==> src/rtl/pwm_pkg.sv <==
// Shared definitions for the PWM output stage: channel state encoding and default widths.
package pwm_pkg;

    // Default width of the dead-time counters, in timer clocks.
    localparam int unsigned DefaultDtW = 8;

    // Per-channel gate-drive state.
    typedef enum logic [2:0] {
        StOff,   // both gates low, waiting for enable with no fault
        StLsOn,  // low side on
        StDtR,   // dead time before the high side turns on
        StHsOn,  // high side on
        StDtF    // dead time before the low side turns on
    } ch_state_e;

endpackage

==> src/rtl/pwm_deadtime_ch.sv <==
// One complementary gate-drive channel: state machine, dead-time counter and output registers.
module pwm_deadtime_ch
    import pwm_pkg::*;
#(
    parameter int unsigned DT_W = DefaultDtW
) (
    input  logic            selected_clk,
    input  logic            i_rst,
    input  logic            i_pwm,
    input  logic            i_enable,
    input  logic            i_fault,
    input  logic [DT_W-1:0] i_dt_rise,
    input  logic [DT_W-1:0] i_dt_fall,
    output logic            o_hs,
    output logic            o_ls
);

    localparam logic [DT_W-1:0] CntOne = DT_W'(1);

    ch_state_e       state_q, state_d;
    logic [DT_W-1:0] cnt_q, cnt_d;
    logic [DT_W-1:0] rise_load, fall_load;
    logic            hs_q, ls_q;

    // A programmed dead time of 0 still yields one cycle with both gates low.
    assign rise_load = (i_dt_rise == '0) ? CntOne : i_dt_rise;
    assign fall_load = (i_dt_fall == '0) ? CntOne : i_dt_fall;

    // Next-state and counter logic; disable or fault overrides every other transition.
    always_comb begin
        state_d = state_q;
        cnt_d   = cnt_q;
        if (!i_enable || i_fault) begin
            state_d = StOff;
        end else begin
            case (state_q)
                StOff: begin
                    // Always leave through the low side so the bootstrap gets charged.
                    state_d = StLsOn;
                end
                StLsOn: begin
                    if (i_pwm) begin
                        state_d = StDtR;
                        cnt_d   = rise_load;
                    end
                end
                StDtR: begin
                    if (!i_pwm) begin
                        state_d = StLsOn;
                    end else if (cnt_q == CntOne) begin
                        state_d = StHsOn;
                    end else begin
                        cnt_d = cnt_q - CntOne;
                    end
                end
                StHsOn: begin
                    if (!i_pwm) begin
                        state_d = StDtF;
                        cnt_d   = fall_load;
                    end
                end
                StDtF: begin
                    if (i_pwm) begin
                        state_d = StHsOn;
                    end else if (cnt_q == CntOne) begin
                        state_d = StLsOn;
                    end else begin
                        cnt_d = cnt_q - CntOne;
                    end
                end
                default: begin
                    state_d = StOff;
                end
            endcase
        end
    end

    // State, counter and gate registers; gates decode the next state so they move with it.
    always_ff @(posedge selected_clk or posedge i_rst) begin
        if (i_rst) begin
            state_q <= StOff;
            cnt_q   <= '0;
            hs_q    <= 1'b0;
            ls_q    <= 1'b0;
        end else begin
            state_q <= state_d;
            cnt_q   <= cnt_d;
            hs_q    <= (state_d == StHsOn);
            ls_q    <= (state_d == StLsOn);
        end
    end

    assign o_hs = hs_q;
    assign o_ls = ls_q;

endmodule

==> src/rtl/pwm_deadtime.sv <==
// Multi-channel PWM output stage with dead-time insertion and a latched fault shutdown.
module pwm_deadtime
    import pwm_pkg::*;
#(
    parameter int unsigned NCH         = 4,
    parameter int unsigned DT_W        = DefaultDtW,
    parameter int unsigned SYNC_STAGES = 2   // must be at least 2
) (
    input  logic            selected_clk,
    input  logic            i_rst,
    input  logic [NCH-1:0]  i_pwm,
    input  logic            i_enable,
    input  logic [DT_W-1:0] i_dt_rise,
    input  logic [DT_W-1:0] i_dt_fall,
    input  logic            i_fault,
    input  logic            i_fault_clr,
    output logic [NCH-1:0]  o_hs,
    output logic [NCH-1:0]  o_ls,
    output logic            o_fault
);

    logic [SYNC_STAGES-1:0] sync_q;
    logic                   fault_sync;
    logic                   fault_q, fault_d;
    logic                   ch_fault;

    // Synchronizer chain for the asynchronous fault input.
    always_ff @(posedge selected_clk or posedge i_rst) begin
        if (i_rst) begin
            sync_q <= '0;
        end else begin
            sync_q <= {sync_q[SYNC_STAGES-2:0], i_fault};
        end
    end

    assign fault_sync = sync_q[SYNC_STAGES-1];

    // Fault latch: set has priority, clear only takes effect once the fault has gone away.
    always_comb begin
        fault_d = fault_q;
        if (fault_sync) begin
            fault_d = 1'b1;
        end else if (i_fault_clr) begin
            fault_d = 1'b0;
        end
    end

    // Fault latch register.
    always_ff @(posedge selected_clk or posedge i_rst) begin
        if (i_rst) begin
            fault_q <= 1'b0;
        end else begin
            fault_q <= fault_d;
        end
    end

    // The raw synchronized fault shuts channels down on the same edge that sets the latch.
    assign ch_fault = fault_sync | fault_q;
    assign o_fault  = fault_q;

    for (genvar c = 0; c < NCH; c++) begin : g_ch
        pwm_deadtime_ch #(
            .DT_W(DT_W)
        ) u_ch (
            .selected_clk(selected_clk),
            .i_rst       (i_rst),
            .i_pwm       (i_pwm[c]),
            .i_enable    (i_enable),
            .i_fault     (ch_fault),
            .i_dt_rise   (i_dt_rise),
            .i_dt_fall   (i_dt_fall),
            .o_hs        (o_hs[c]),
            .o_ls        (o_ls[c])
        );
    end

endmodule

==> config.mk <==
export PLATFORM = ihp-sg13g2
export DESIGN_NAME = pwm_deadtime
export DESIGN_NICKNAME = d
export VERILOG_FILES = /design/src/rtl/pwm_pkg.sv /design/src/rtl/pwm_deadtime_ch.sv /design/src/rtl/pwm_deadtime.sv
export SDC_FILE = /design/constraint.sdc
export NUM_CORES = 1
export LEC_CHECK = 0
export ABC_AREA = 1
export BUFFER_PORTS_ARGS = -buffer_cell sg13g2_buf_2
export CELL_PAD_IN_SITES_DETAIL_PLACEMENT = 1
export CELL_PAD_IN_SITES_GLOBAL_PLACEMENT = 1
export CORE_AREA = 35 35 163 166
export DETAILED_ROUTE_END_ITERATION = 8
export DIE_AREA = 0 0 198 201
export GPL_TIMING_DRIVEN = 0
export PLACE_DENSITY_LB_ADDON = 0.08
export SYNTH_ARGS = -nofsm -noshare
export SYNTH_HDL_FRONTEND = slang
export SYNTH_SLANG_ARGS = --single-unit
==> constraint.sdc <==
create_clock -name selected_clk -period 1.5 [get_ports selected_clk]
set_clock_uncertainty 0.1 [all_clocks]
set_input_delay 0.225 -clock selected_clk [delete_from_list [all_inputs] [get_ports selected_clk]]
set_output_delay 0.225 -clock selected_clk [all_outputs]
set_load 0.02 [all_outputs]
==> results of run 1 <==
## final cells by class
| cell class | instances | area (um^2) |
|---|---|---|
| Multi-Input combinational cell | 411 | 3489 |
| Inverter | 56 | 328.4 |
| Timing Repair Buffer | 57 | 491.7 |
| Fill cell | 1256 | 8588 |
| Buffer | 19 | 197.8 |
| Clock buffer | 9 | 130.6 |
| Clock inverter | 1 | 5.443 |
| Sequential cell | 55 | 2696 |
## layer usage
| layer | vias up | GRT usage, % |
|---|---|---|
| Metal1 | 1901 | - |
| Metal5 | - | 0 |
| Metal3 | 54 | 8.443 |
| Metal4 | 0 | 0 |
| Metal2 | 1609 | 13.89 |
## critical path: stages (launching register included)
cell and delay (ps):
dfrbpq_1 220, inv_1 50, nor2_2 90, nand2_1 110
nand2_2 60, buf_2 130, nand2_1 80, nand2_1 70
nor2_2 60, buf_8 80, buf_2 110, o21ai_1 100
## path summary, 6_finish.rpt
check                                                  startpoint                                end  slack [ps]  cells after the start
worst max-delay path            g_ch[1].u_ch.state_q[1]$_DFF_PP0_  g_ch[1].u_ch.cnt_q[4]$_DFFE_PP0P_         120                     11
worst min-delay path                                  i_fault_clr                o_fault$_DFFE_PP0P_          40                      2
worst max register to register  g_ch[1].u_ch.state_q[1]$_DFF_PP0_  g_ch[1].u_ch.cnt_q[4]$_DFFE_PP0P_         120                     11
worst min register to register                sync_q[0]$_DFF_PP0_                sync_q[1]$_DFF_PP0_         110                      0
max in group asynchronous                                   i_rst                o_fault$_DFFE_PP0P_         350                      6
min in group asynchronous                                   i_rst  g_ch[0].u_ch.state_q[0]$_DFF_PP0_         380                      4
## cells in the mapped netlist, types with 4 or more instances
library cell / n / area, um^2
nand2_1: 175 / 1270
inv_2: 5 / 36.29
buf_1: 11 / 79.83
nor2b_1: 11 / 99.79
nand4_1: 4 / 43.55
nor3_1: 7 / 63.50
dfrbpq_1: 55 / 2694
inv_1: 50 / 272.2
a21oi_1: 12 / 108.9
a22oi_1: 21 / 227.8
nand3_1: 51 / 462.7
nor2_1: 53 / 384.7
nor2_2: 8 / 87.09
nand2b_1: 9 / 81.65
nand2_2: 22 / 239.5
o21ai_1: 22 / 199.6
## cells in the final DEF, fill, tap and decap left out
| cell | Yosys | layout |
|---|---|---|
| nor2b_1 | 11 | 11 |
| and3_1 | 1 | 1 |
| dfrbpq_1 | 55 | 54 |
| a21oi_2 | 2 | 2 |
| a21oi_1 | 12 | 12 |
| inv_1 | 50 | 50 |
| dlygate4sd3_1 | 0 | 1 |
| nand3_1 | 51 | 51 |
| nand2b_1 | 9 | 9 |
| xnor2_1 | 2 | 2 |
| buf_1 | 11 | 29 |
| buf_4 | 3 | 12 |
| nand2b_2 | 1 | 1 |
| buf_8 | 2 | 2 |
| inv_2 | 5 | 6 |
| nor3_1 | 7 | 7 |
| buf_2 | 3 | 41 |
| o21ai_1 | 22 | 22 |
| dfrbpq_2 | 0 | 1 |
| nand3b_1 | 2 | 2 |
| nand2_2 | 22 | 23 |
| nor2_1 | 53 | 51 |
| inv_8 | 1 | 1 |
| a22oi_1 | 21 | 21 |
| nand2_1 | 175 | 174 |
| nand4_1 | 4 | 4 |
| and2_1 | 3 | 3 |
| nor2_2 | 8 | 10 |
| or2_2 | 1 | 1 |
| nor3_2 | 3 | 3 |
| nor4_1 | 1 | 1 |
## registers in the layout, indices dropped and copies added (netlist names)
register / count
o_fault: 1
g_ch.u_ch.cnt_q: 32
g_ch.u_ch.o_ls: 4
sync_q: 2
g_ch.u_ch.o_hs: 4
g_ch.u_ch.state_q: 12
## stage by stage
| step | util [%] | instance area (um^2) | setup slack (ps) | hold slack (ps) | cells |
|---|---|---|---|---|---|
| 4_1_cts | 45.98 | 7323 | 46.23 | 23.59 | 608 |
| 3_3_place_gp | 43.93 | 6996 | -513.8 | 86.12 | 574 |
| 6_report | 46.08 | 7339 | 120.8 | 38.73 | 608 |
| 5_1_grt | 46.08 | 7339 | 2.843 | 20.69 | 608 |
| 2_1_floorplan | - | 6697 | 3.548 | 83.58 | 541 |
| 3_5_place_dp | 44.93 | 7156 | -86.08 | 101.7 | 596 |
## logic make-up after synthesis
family,after synthesis
flip-flops,55
AND/OR/NAND/NOR,352
XOR/XNOR,2
AO/OA/AOI/OAI,57
buffers and inverters,75
## power by group through the flow
stage / Combinational (mW) / Sequential (mW) / Clock [mW]
after detailed placement: 0.476 / 2.21 / 0
after global placement: 0.451 / 2.21 / 0
after floorplan: 0.337 / 2.19 / 0
final: 0.478 / 2.18 / 0.571
after global routing: 0.545 / 2.18 / 0.651
after CTS: 0.481 / 2.18 / 0.603
## repair_timing
action | 4_1_cts | 5_1_grt
setup endpoints to repair | 13 | 17
pin swaps | 1 | 0
hold buffers | 1 | 0
endpoints found under the hold margin | 1 | 0
resized for setup | 4 | 6
setup buffers | 1 | 0
==> run_results.csv, run 1 <==
group,metric,value,unit
route,wl_metal2,8.833,mm
route,routed-wl-metal4,415,um
timing,hold_viol_final,0,
yosys,synth_mux_area_share,0,%
timing,tightest_slew,269.0,ps
route,drt-wirelength-per-cell,26.34,um
worst_setup_path,required,1510,ps
die,fp.dieH,201,um
timing,fin_tns_setup,0,ps
global_route,grt_pass1_wl,24.83,mm
yosys,syn_nets,566,
yosys,avgSynthCellArea,12.38,um^2
timing,finalMaxSlewViolations,0,
place,port_buffers,33,
global_route,grt_overflow,0,
route,top_layer_used,"Metal4",
pwr,p_leak,492.6,nW
pwr,peakVddDrop,12.29,mV
die,ios,34,
timing,slew_headroom,89.27,%
global_route,grt.total_usage,5.432,%
timing,fanout_violations,0,
worst_setup_path,cp.arrival,1390,ps
pwr,p_total,3.226,mW
timing,rsz0062_at_grt,"no",
die,dieWidth,198,um
die,fp.coreArea,15930,um^2
clocking,cts-root-buf,"buf_4",
route,vias_per_cell,5.862,
yosys,synth-xor-area-share,0.4335,%
route,dr.pass1.iters,4,
clocking,cts_tree,"built",
die,die-area,39800,um^2
place,gp_congestion,0.4779,
layout,nets,634,
global_route,antenna_found_initial,0,
clocking,cts_max_level,3,
pwr,p_sw_share,21.84,%
clocking,insertion_delay,250,ps
clocking,clk_path_buf_depth,2,
place,dp_hpwl,12.32,mm
worst_setup_path,worst_setup_path_end_kind,"flip-flop",
pwr,p_sw,0.7047,mW
worst_setup_path,path_class,"reg -> reg",
clocking,cts_buffers,9,
yosys,synth_comb_area_leader,"simple AND/OR/NAND/NOR gates",
yosys,yosysWarnings,1,
global_route,grt_pass1_vias,3751,
die,fp-row-count,33,
clocking,clkTransAtPathRegs,50,ps
pwr,p_per_area,439.6,nW/um^2
timing,fin_crit_sh,91.94,%
layout,antenna_cells,0,
yosys,netlist_area,6697,um^2
pwr,seqPwrFrac,67.5,%
pwr,power.share.clock,17.7,%
layout,final_layout_size_suffix_gt1_share,16.94,%
timing,fin_crit,1379,ps
worst_hold_path,holdCritPathClass,"in -> reg",
global_route,grt_max_degree,9,
clocking,cts_sinks,55,
yosys,yosysSeqAreaShare,40.24,%
flow_run,maxCapViolCount,0,
timing,fmax,725.1,MHz
route,routed_wl,16.02,mm
yosys,synth-simple-area-share,43.06,%
route,vias,3564,
pwr,intPower,2.521,mW
pwr,pwr-share-comb,14.8,%
layout,area_delta_synth_final,9.591,%
run_status,status,"finished, final reports clean",
die,floorplan.initialDensity,42.05,%
yosys,syn-instance-count,541,
yosys,ys.flop_type,"dfrbpq_1",
route,wl_metal3,6.765,mm
yosys,ys_types,29,
yosys,synth-compound-area-share,8.442,%
route,drc,0,
route,ant_nets,0,
die,tap_cells,0,
timing,finalSetupViolCount,0,
worst_setup_path,cp_max_fo,8,
yosys,synth-seq-cells,55,
worst_setup_path,critPathLaunchType,"flip-flop",
route,drtIter0Drc,174,
(Power assumes the default switching activity.)
==> inputs of run 2 (changes only) <==
--- a/config.mk
+++ b/config.mk
@@ -6,7 +6,7 @@
 export NUM_CORES = 1
 export LEC_CHECK = 0
 export ABC_AREA = 1
-export BUFFER_PORTS_ARGS = -buffer_cell sg13g2_buf_2
+export BUFFER_PORTS_ARGS = -buffer_cell sg13g2_buf_4
 export CELL_PAD_IN_SITES_DETAIL_PLACEMENT = 1
 export CELL_PAD_IN_SITES_GLOBAL_PLACEMENT = 1
 export CORE_AREA = 35 35 163 166
==> run 2 against run 1 <==
Net effect:
- setup slack better by 0.62 ps
- hold slack better by 5.7 ps
- clock power hardly changed
- utilization up 1.0 points
- critical path depth stayed put
- critical endpoint is now g_ch[3].u_ch.cnt_q[1]$_DFFE_PP0P_
- largest cell class unchanged
==> run_results.csv, run 2 (synthesized netlist as in run 1, its figures left out) <==
group,metric,value,unit
run_status,status,"finished, final reports clean",
worst_hold_path,holdPathStages,2,
die,tap_cells,0,
layout,final_layout_size_suffix_gt1_share,16.64,%
route,drt-wirelength-per-cell,26.31,um
layout,mostFrequentLayoutCells,"175 x nand2_1, 54 x dfrbpq_1, 51 x nor2_1, 51 x inv_1, 51 x nand3_1",
timing,rsz0062_at_grt,"no",
timing,fin_crit_sh,91.90,%
layout,fillerInstances,1197,
worst_setup_path,critPathLaunchType,"flip-flop",
clocking,clkTransAtPathRegs,60,ps
timing,finalMaxSlewViolations,0,
pwr,p_per_area,433.0,nW/um^2
worst_setup_path,worst_setup_path_end_kind,"flip-flop",
flow_run,maxCapViolCount,0,
worst_setup_path,crit_family,"simple AND/OR/NAND/NOR gates",
worst_setup_path,crit_slowest_cell,"dfrbpq_1",
timing,fin_tns_setup,0,ps
layout,antenna_cells,0,
clocking,cts_max_level,3,
clocking,insertion_delay,240,ps
global_route,grt_pass1_wl,25.06,mm
place,dp_hpwl,12.40,mm
worst_setup_path,crit_top_cell,"nand2_2",
route,dr.pass1.iters,4,
layout,nets,633,
worst_setup_path,path_buf_inv,4,
timing,hold_viol_final,0,
pwr,p_total,3.251,mW
die,fp-row-count,33,
layout,top_register,"g_ch.u_ch.cnt_q",
worst_hold_path,min_to,"o_fault$_DFFE_PP0P_",
worst_setup_path,timing.rr.start,"g_ch[3].u_ch.state_q[0]$_DFF_PP0_",
die,die-area,39800,um^2
route,routed_wl,15.97,mm
worst_setup_path,cp_max_fo,8,
layout,largest_register_ffs,32,
timing,tightest_slew,262.7,ps
clocking,cts_sinks,55,
global_route,grt.total_usage,5.464,%
route,ant_nets,0,
layout,finalCoreUtilization,47.13,%
worst_hold_path,holdCritPathClass,"in -> reg",
route,drtIter0Drc,180,
place,gp_congestion,0.4836,
global_route,grt_max_degree,9,
die,dieWidth,198,um
layout,area_delta_synth_final,12.08,%
global_route,antenna_found_initial,0,
clocking,cts-root-buf,"buf_4",
timing,fin_crit,1379,ps
route,vias,3588,
global_route,grt_pass1_vias,3804,
worst_setup_path,reg2reg_depth,11,
place,place_ws,-59.14,ps
layout,layout_commonest_cell,"nand2_1",
die,fp.coreArea,15930,um^2
clocking,cts_tree,"built",
die,ios,34,
pwr,peakVddDrop,5.927,mV
worst_setup_path,critPathMaxStageDelay,210,ps
worst_setup_path,crit_chain,"nor2_2 > nor2_2 > nor3_2 > buf_2 > nand2_2 > nand3_1 > buf_8 > buf_2 > inv_8 > nand2_2 > nand2_2",
place,port_buffers,33,
die,floorplan.initialDensity,42.05,%
worst_hold_path,worstHoldStart,"i_fault_clr",
layout,top_regs,"g_ch.u_ch.cnt_q: 32 flops, g_ch.u_ch.state_q: 12 flops",
worst_setup_path,rr_endpoint,"g_ch[3].u_ch.cnt_q[1]$_DFFE_PP0P_",
clocking,cts_buffers,9,
worst_setup_path,path_class,"reg -> reg",
timing,fmax,725.4,MHz
worst_setup_path,ff2ff_setup_slack,120,ps
die,fp.dieH,201,um
pwr,p_leak,497.3,nW
clocking,clk_path_buf_depth,2,
worst_setup_path,required,1530,ps
place,placed_cells,595,
global_route,grt_overflow,0,
timing,slew_headroom,89.52,%
layout,layout.cells.non_filler,607,
timing,fanout_violations,0,
timing,fin_ws,121.5,ps
timing,finalSetupViolCount,0,
route,vias_per_cell,5.911,
worst_setup_path,cp.arrival,1410,ps
route,drc,0,
[run 2: per-layer routing]
layer   wire length, um  vias to the layer above  global-route usage [%]
Metal5                0                        -                       0
Metal4              362                        0                       0
Metal1                -                     1900                       -
Metal3             6862                       58                   8.417
Metal2             8743                     1630                   14.07
[run 2: through the flow]
stage / instance area, um^2 / hold WS (ps)
floorplan: 6697 / 83.58
global placement: 7176 / 86.71
detailed placement: 7328 / 95.26
CTS: 7486 / 26.04
global route: 7506 / 27.27
finish: 7506 / 44.41
[run 2: layout make-up]
cell class	instances	area, um^2	area share [%]
multi-input combinational	411	3485	46.43
sequential	55	2696	35.92
timing repair buffer	56	664.1	8.847
inverter	56	326.6	4.351
buffer	19	197.8	2.635
clock buffer	9	130.6	1.740
clock inverter	1	5.443	0.07252
[run 2: worst max path at each step]
stage	startpoint	endpoint	slack (ps)	cells past startpoint
floorplan	i_rst	g_ch[0].u_ch.cnt_q[0]$_DFFE_PP0P_	4	1
finish	g_ch[3].u_ch.state_q[0]$_DFF_PP0_	g_ch[3].u_ch.cnt_q[1]$_DFFE_PP0P_	120	11
CTS	g_ch[1].u_ch.state_q[2]$_DFF_PP0_	g_ch[1].u_ch.cnt_q[2]$_DFFE_PP0P_	20	11
detailed placement	g_ch[1].u_ch.state_q[2]$_DFF_PP0_	g_ch[1].u_ch.cnt_q[2]$_DFFE_PP0P_	-60	11
global placement	i_rst	g_ch[3].u_ch.cnt_q[3]$_DFFE_PP0P_	-500	2
global route	g_ch[1].u_ch.state_q[1]$_DFF_PP0_	g_ch[1].u_ch.cnt_q[2]$_DFFE_PP0P_	0.5	11
[run 2: report_power, final]
part	internal (mW)	total, mW	switching, mW
registers	2.12	2.18	0.0636
logic	0.197	0.498	0.302
clock network	0.225	0.573	0.348
[run 2: timing repair]
action | in CTS | in global routing
setup buffers | 0 | 1
pin swaps | 0 | 1
hold buffers | 1 | 0
cloned | 0 | 0
hold endpoints to repair | 1 | 0
resized for setup | 3 | 5
endpoints found under the setup margin | 13 | 19
==> inputs of run 3 (changes only) <==
--- a/config.mk
+++ b/config.mk
@@ -9,9 +9,9 @@
 export BUFFER_PORTS_ARGS = -buffer_cell sg13g2_buf_4
 export CELL_PAD_IN_SITES_DETAIL_PLACEMENT = 1
 export CELL_PAD_IN_SITES_GLOBAL_PLACEMENT = 1
-export CORE_AREA = 35 35 163 166
+export CORE_AREA = 35 35 164 167
 export DETAILED_ROUTE_END_ITERATION = 8
-export DIE_AREA = 0 0 198 201
+export DIE_AREA = 0 0 199 202
 export GPL_TIMING_DRIVEN = 0
 export PLACE_DENSITY_LB_ADDON = 0.08
 export SYNTH_ARGS = -nofsm -noshare
==> run 3 against run 2 <==
Net effect:
- count of clock-buffer cells in the layout unchanged
- highest routed layer is now Metal5
- clock power up 1%
- routed wire length down 0.90%
- critical path type unchanged
- critical endpoint is now g_ch[3].u_ch.cnt_q[0]$_DFFE_PP0P_
==> run_results.csv, run 3 (synthesized netlist as in run 1, its figures left out) <==
group,metric,value,unit
timing,slew_headroom,89.78,%
layout,layout_commonest_cell,"nand2_1",
worst_hold_path,holdCritPathClass,"in -> reg",
worst_setup_path,reg2reg_depth,11,
worst_setup_path,cp_max_fo,8,
global_route,grt_pass1_wl,24.85,mm
global_route,grt_pass1_vias,3788,
route,ant_nets,0,
worst_setup_path,path_class,"reg -> reg",
worst_setup_path,critPathLaunchType,"flip-flop",
worst_setup_path,crit_top_cell,"nand2_2",
layout,final_layout_size_suffix_gt1_share,16.61,%
place,placed_cells,595,
pwr,peakVddDrop,6.080,mV
flow_run,maxCapViolCount,0,
route,dr.pass1.iters,4,
layout,ff_latch_area,2694,um^2
timing,finalSetupViolCount,0,
global_route,grt_max_degree,9,
route,vias,3581,
route,vias_per_cell,5.890,
timing,hold_viol_final,0,
timing,fin_tns_setup,0,ps
timing,fanout_violations,0,
timing,fin_crit_sh,91.50,%
clocking,clkTransAtPathRegs,60,ps
route,drc,0,
clocking,clk_path_buf_depth,2,
worst_setup_path,crit_chain,"nor2_2 > nor2_2 > nor3_2 > buf_2 > nand2_2 > nand3_1 > buf_8 > buf_2 > inv_8 > nand2_2 > nand2_2",
route,drtIter0Drc,165,
layout,mostFrequentLayoutCells,"174 x nand2_1, 55 x dfrbpq_1, 52 x nor2_1",
pwr,p_leak,533.8,nW
timing,rsz0062_at_grt,"no",
place,place_ws,-87.21,ps
worst_hold_path,holdPathStages,2,
route,drt-wirelength-per-cell,26.03,um
worst_setup_path,worst_setup_path_end_kind,"flip-flop",
place,placed_area,7328,um^2
timing,fin_crit,1373,ps
route,routed-wl-metal4,281,um
layout,finalCoreUtilization,45.45,%
worst_setup_path,required,1530,ps
timing,whs,28.80,ps
clocking,cts_tree,"built",
clocking,insertion_delay,250,ps
worst_setup_path,critPathMaxStageDelay,220,ps
layout,top_regs,"g_ch.u_ch.cnt_q: 32 flops, g_ch.u_ch.state_q: 12 flops",
pwr,p_total,3.252,mW
route,wl_metal3,6.921,mm
die,die-area,40200,um^2
global_route,grt_overflow,0,
layout,final_area,7513,um^2
timing,tightest_slew,256.3,ps
layout,layout.cells.non_filler,608,
worst_setup_path,crit_slowest_cell,"dfrbpq_1",
timing,finalMaxSlewViolations,0,
place,port_buffers,33,
die,floorplan.initialDensity,40.51,%
place,gp_congestion,0.5036,
clocking,cts-root-buf,"buf_4",
die,tap_cells,0,
die,fp.coreArea,16530,um^2
layout,nets,634,
place,dp_hpwl,12.47,mm
layout,fillerInstances,1254,
die,fp.dieH,202,um
layout,top_register,"g_ch.u_ch.cnt_q",
die,fp-row-count,34,
clocking,cts_max_level,3,
clocking,cts_sinks,55,
route,wl_metal2,8.604,mm
layout,antenna_cells,0,
layout,multi_input_area,3485,um^2
layout,largest_register_ffs,32,
clocking,cts_buffers,9,
die,dieWidth,199,um
timing,fin_ws,127.5,ps
timing,fmax,728.6,MHz
worst_setup_path,cp.arrival,1410,ps
layout,area_delta_synth_final,12.19,%
route,top_layer_used,"Metal5",
run_status,status,"finished, final reports clean",
pwr,p_per_area,432.9,nW/um^2
route,routed_wl,15.82,mm
global_route,antenna_found_initial,0,
die,ios,34,
global_route,grt.total_usage,5.330,%
==> run 3: final timing paths <==
path	from	slack (ps)	end
min in group asynchronous	i_rst	330	g_ch[2].u_ch.cnt_q[7]$_DFFE_PP0P_
max in group asynchronous	i_rst	360	g_ch[1].u_ch.o_ls$_DFF_PP0_
setup / recovery	g_ch[3].u_ch.state_q[0]$_DFF_PP0_	130	g_ch[3].u_ch.cnt_q[0]$_DFFE_PP0P_
setup reg to reg	g_ch[3].u_ch.state_q[0]$_DFF_PP0_	130	g_ch[3].u_ch.cnt_q[0]$_DFFE_PP0P_
hold reg to reg	sync_q[0]$_DFF_PP0_	100	sync_q[1]$_DFF_PP0_
hold / removal	i_fault_clr	30	o_fault$_DFFE_PP0P_
==> run 3: metal layers <==
layer,global-route usage [%],vias to the layer above
Metal1,-,1901
Metal2,13.16,1634
Metal4,0,2
Metal5,0,-
Metal3,8.580,44
==> run 3: worst max-delay path: cells and delay by family, from the launching register on <==
family | cells | cell delay, ps
buf+inv | 4 | 460
simple gates | 7 | 490
flops | 1 | 220
==> run 3: cell type report <==
| type | instances | area share (%) |
|---|---|---|
| Buffer | 19 | 2.632 |
| Clock buffer | 9 | 1.739 |
| Clock inverter | 1 | 0.07245 |
| Inverter | 56 | 4.371 |
| Multi-Input combinational cell | 411 | 46.39 |
| Sequential cell | 55 | 35.86 |
| Timing Repair Buffer | 57 | 8.935 |
==> run 3: power by group <==
| part | total [mW] | switching [mW] | internal, mW |
|---|---|---|---|
| registers | 2.18 | 0.0624 | 2.11 |
| clock network | 0.581 | 0.356 | 0.225 |
| logic | 0.494 | 0.297 | 0.197 |
| total | 3.25 | 0.716 | 2.54 |
==> run 3: what timing repair did <==
action                                  CTS  global route
pin swaps                                 0             1
hold buffers                              1             0
endpoints found under the hold margin     1             0
endpoints found under the setup margin   13            13
setup buffers                             0             2
gates resized for setup                   4             4
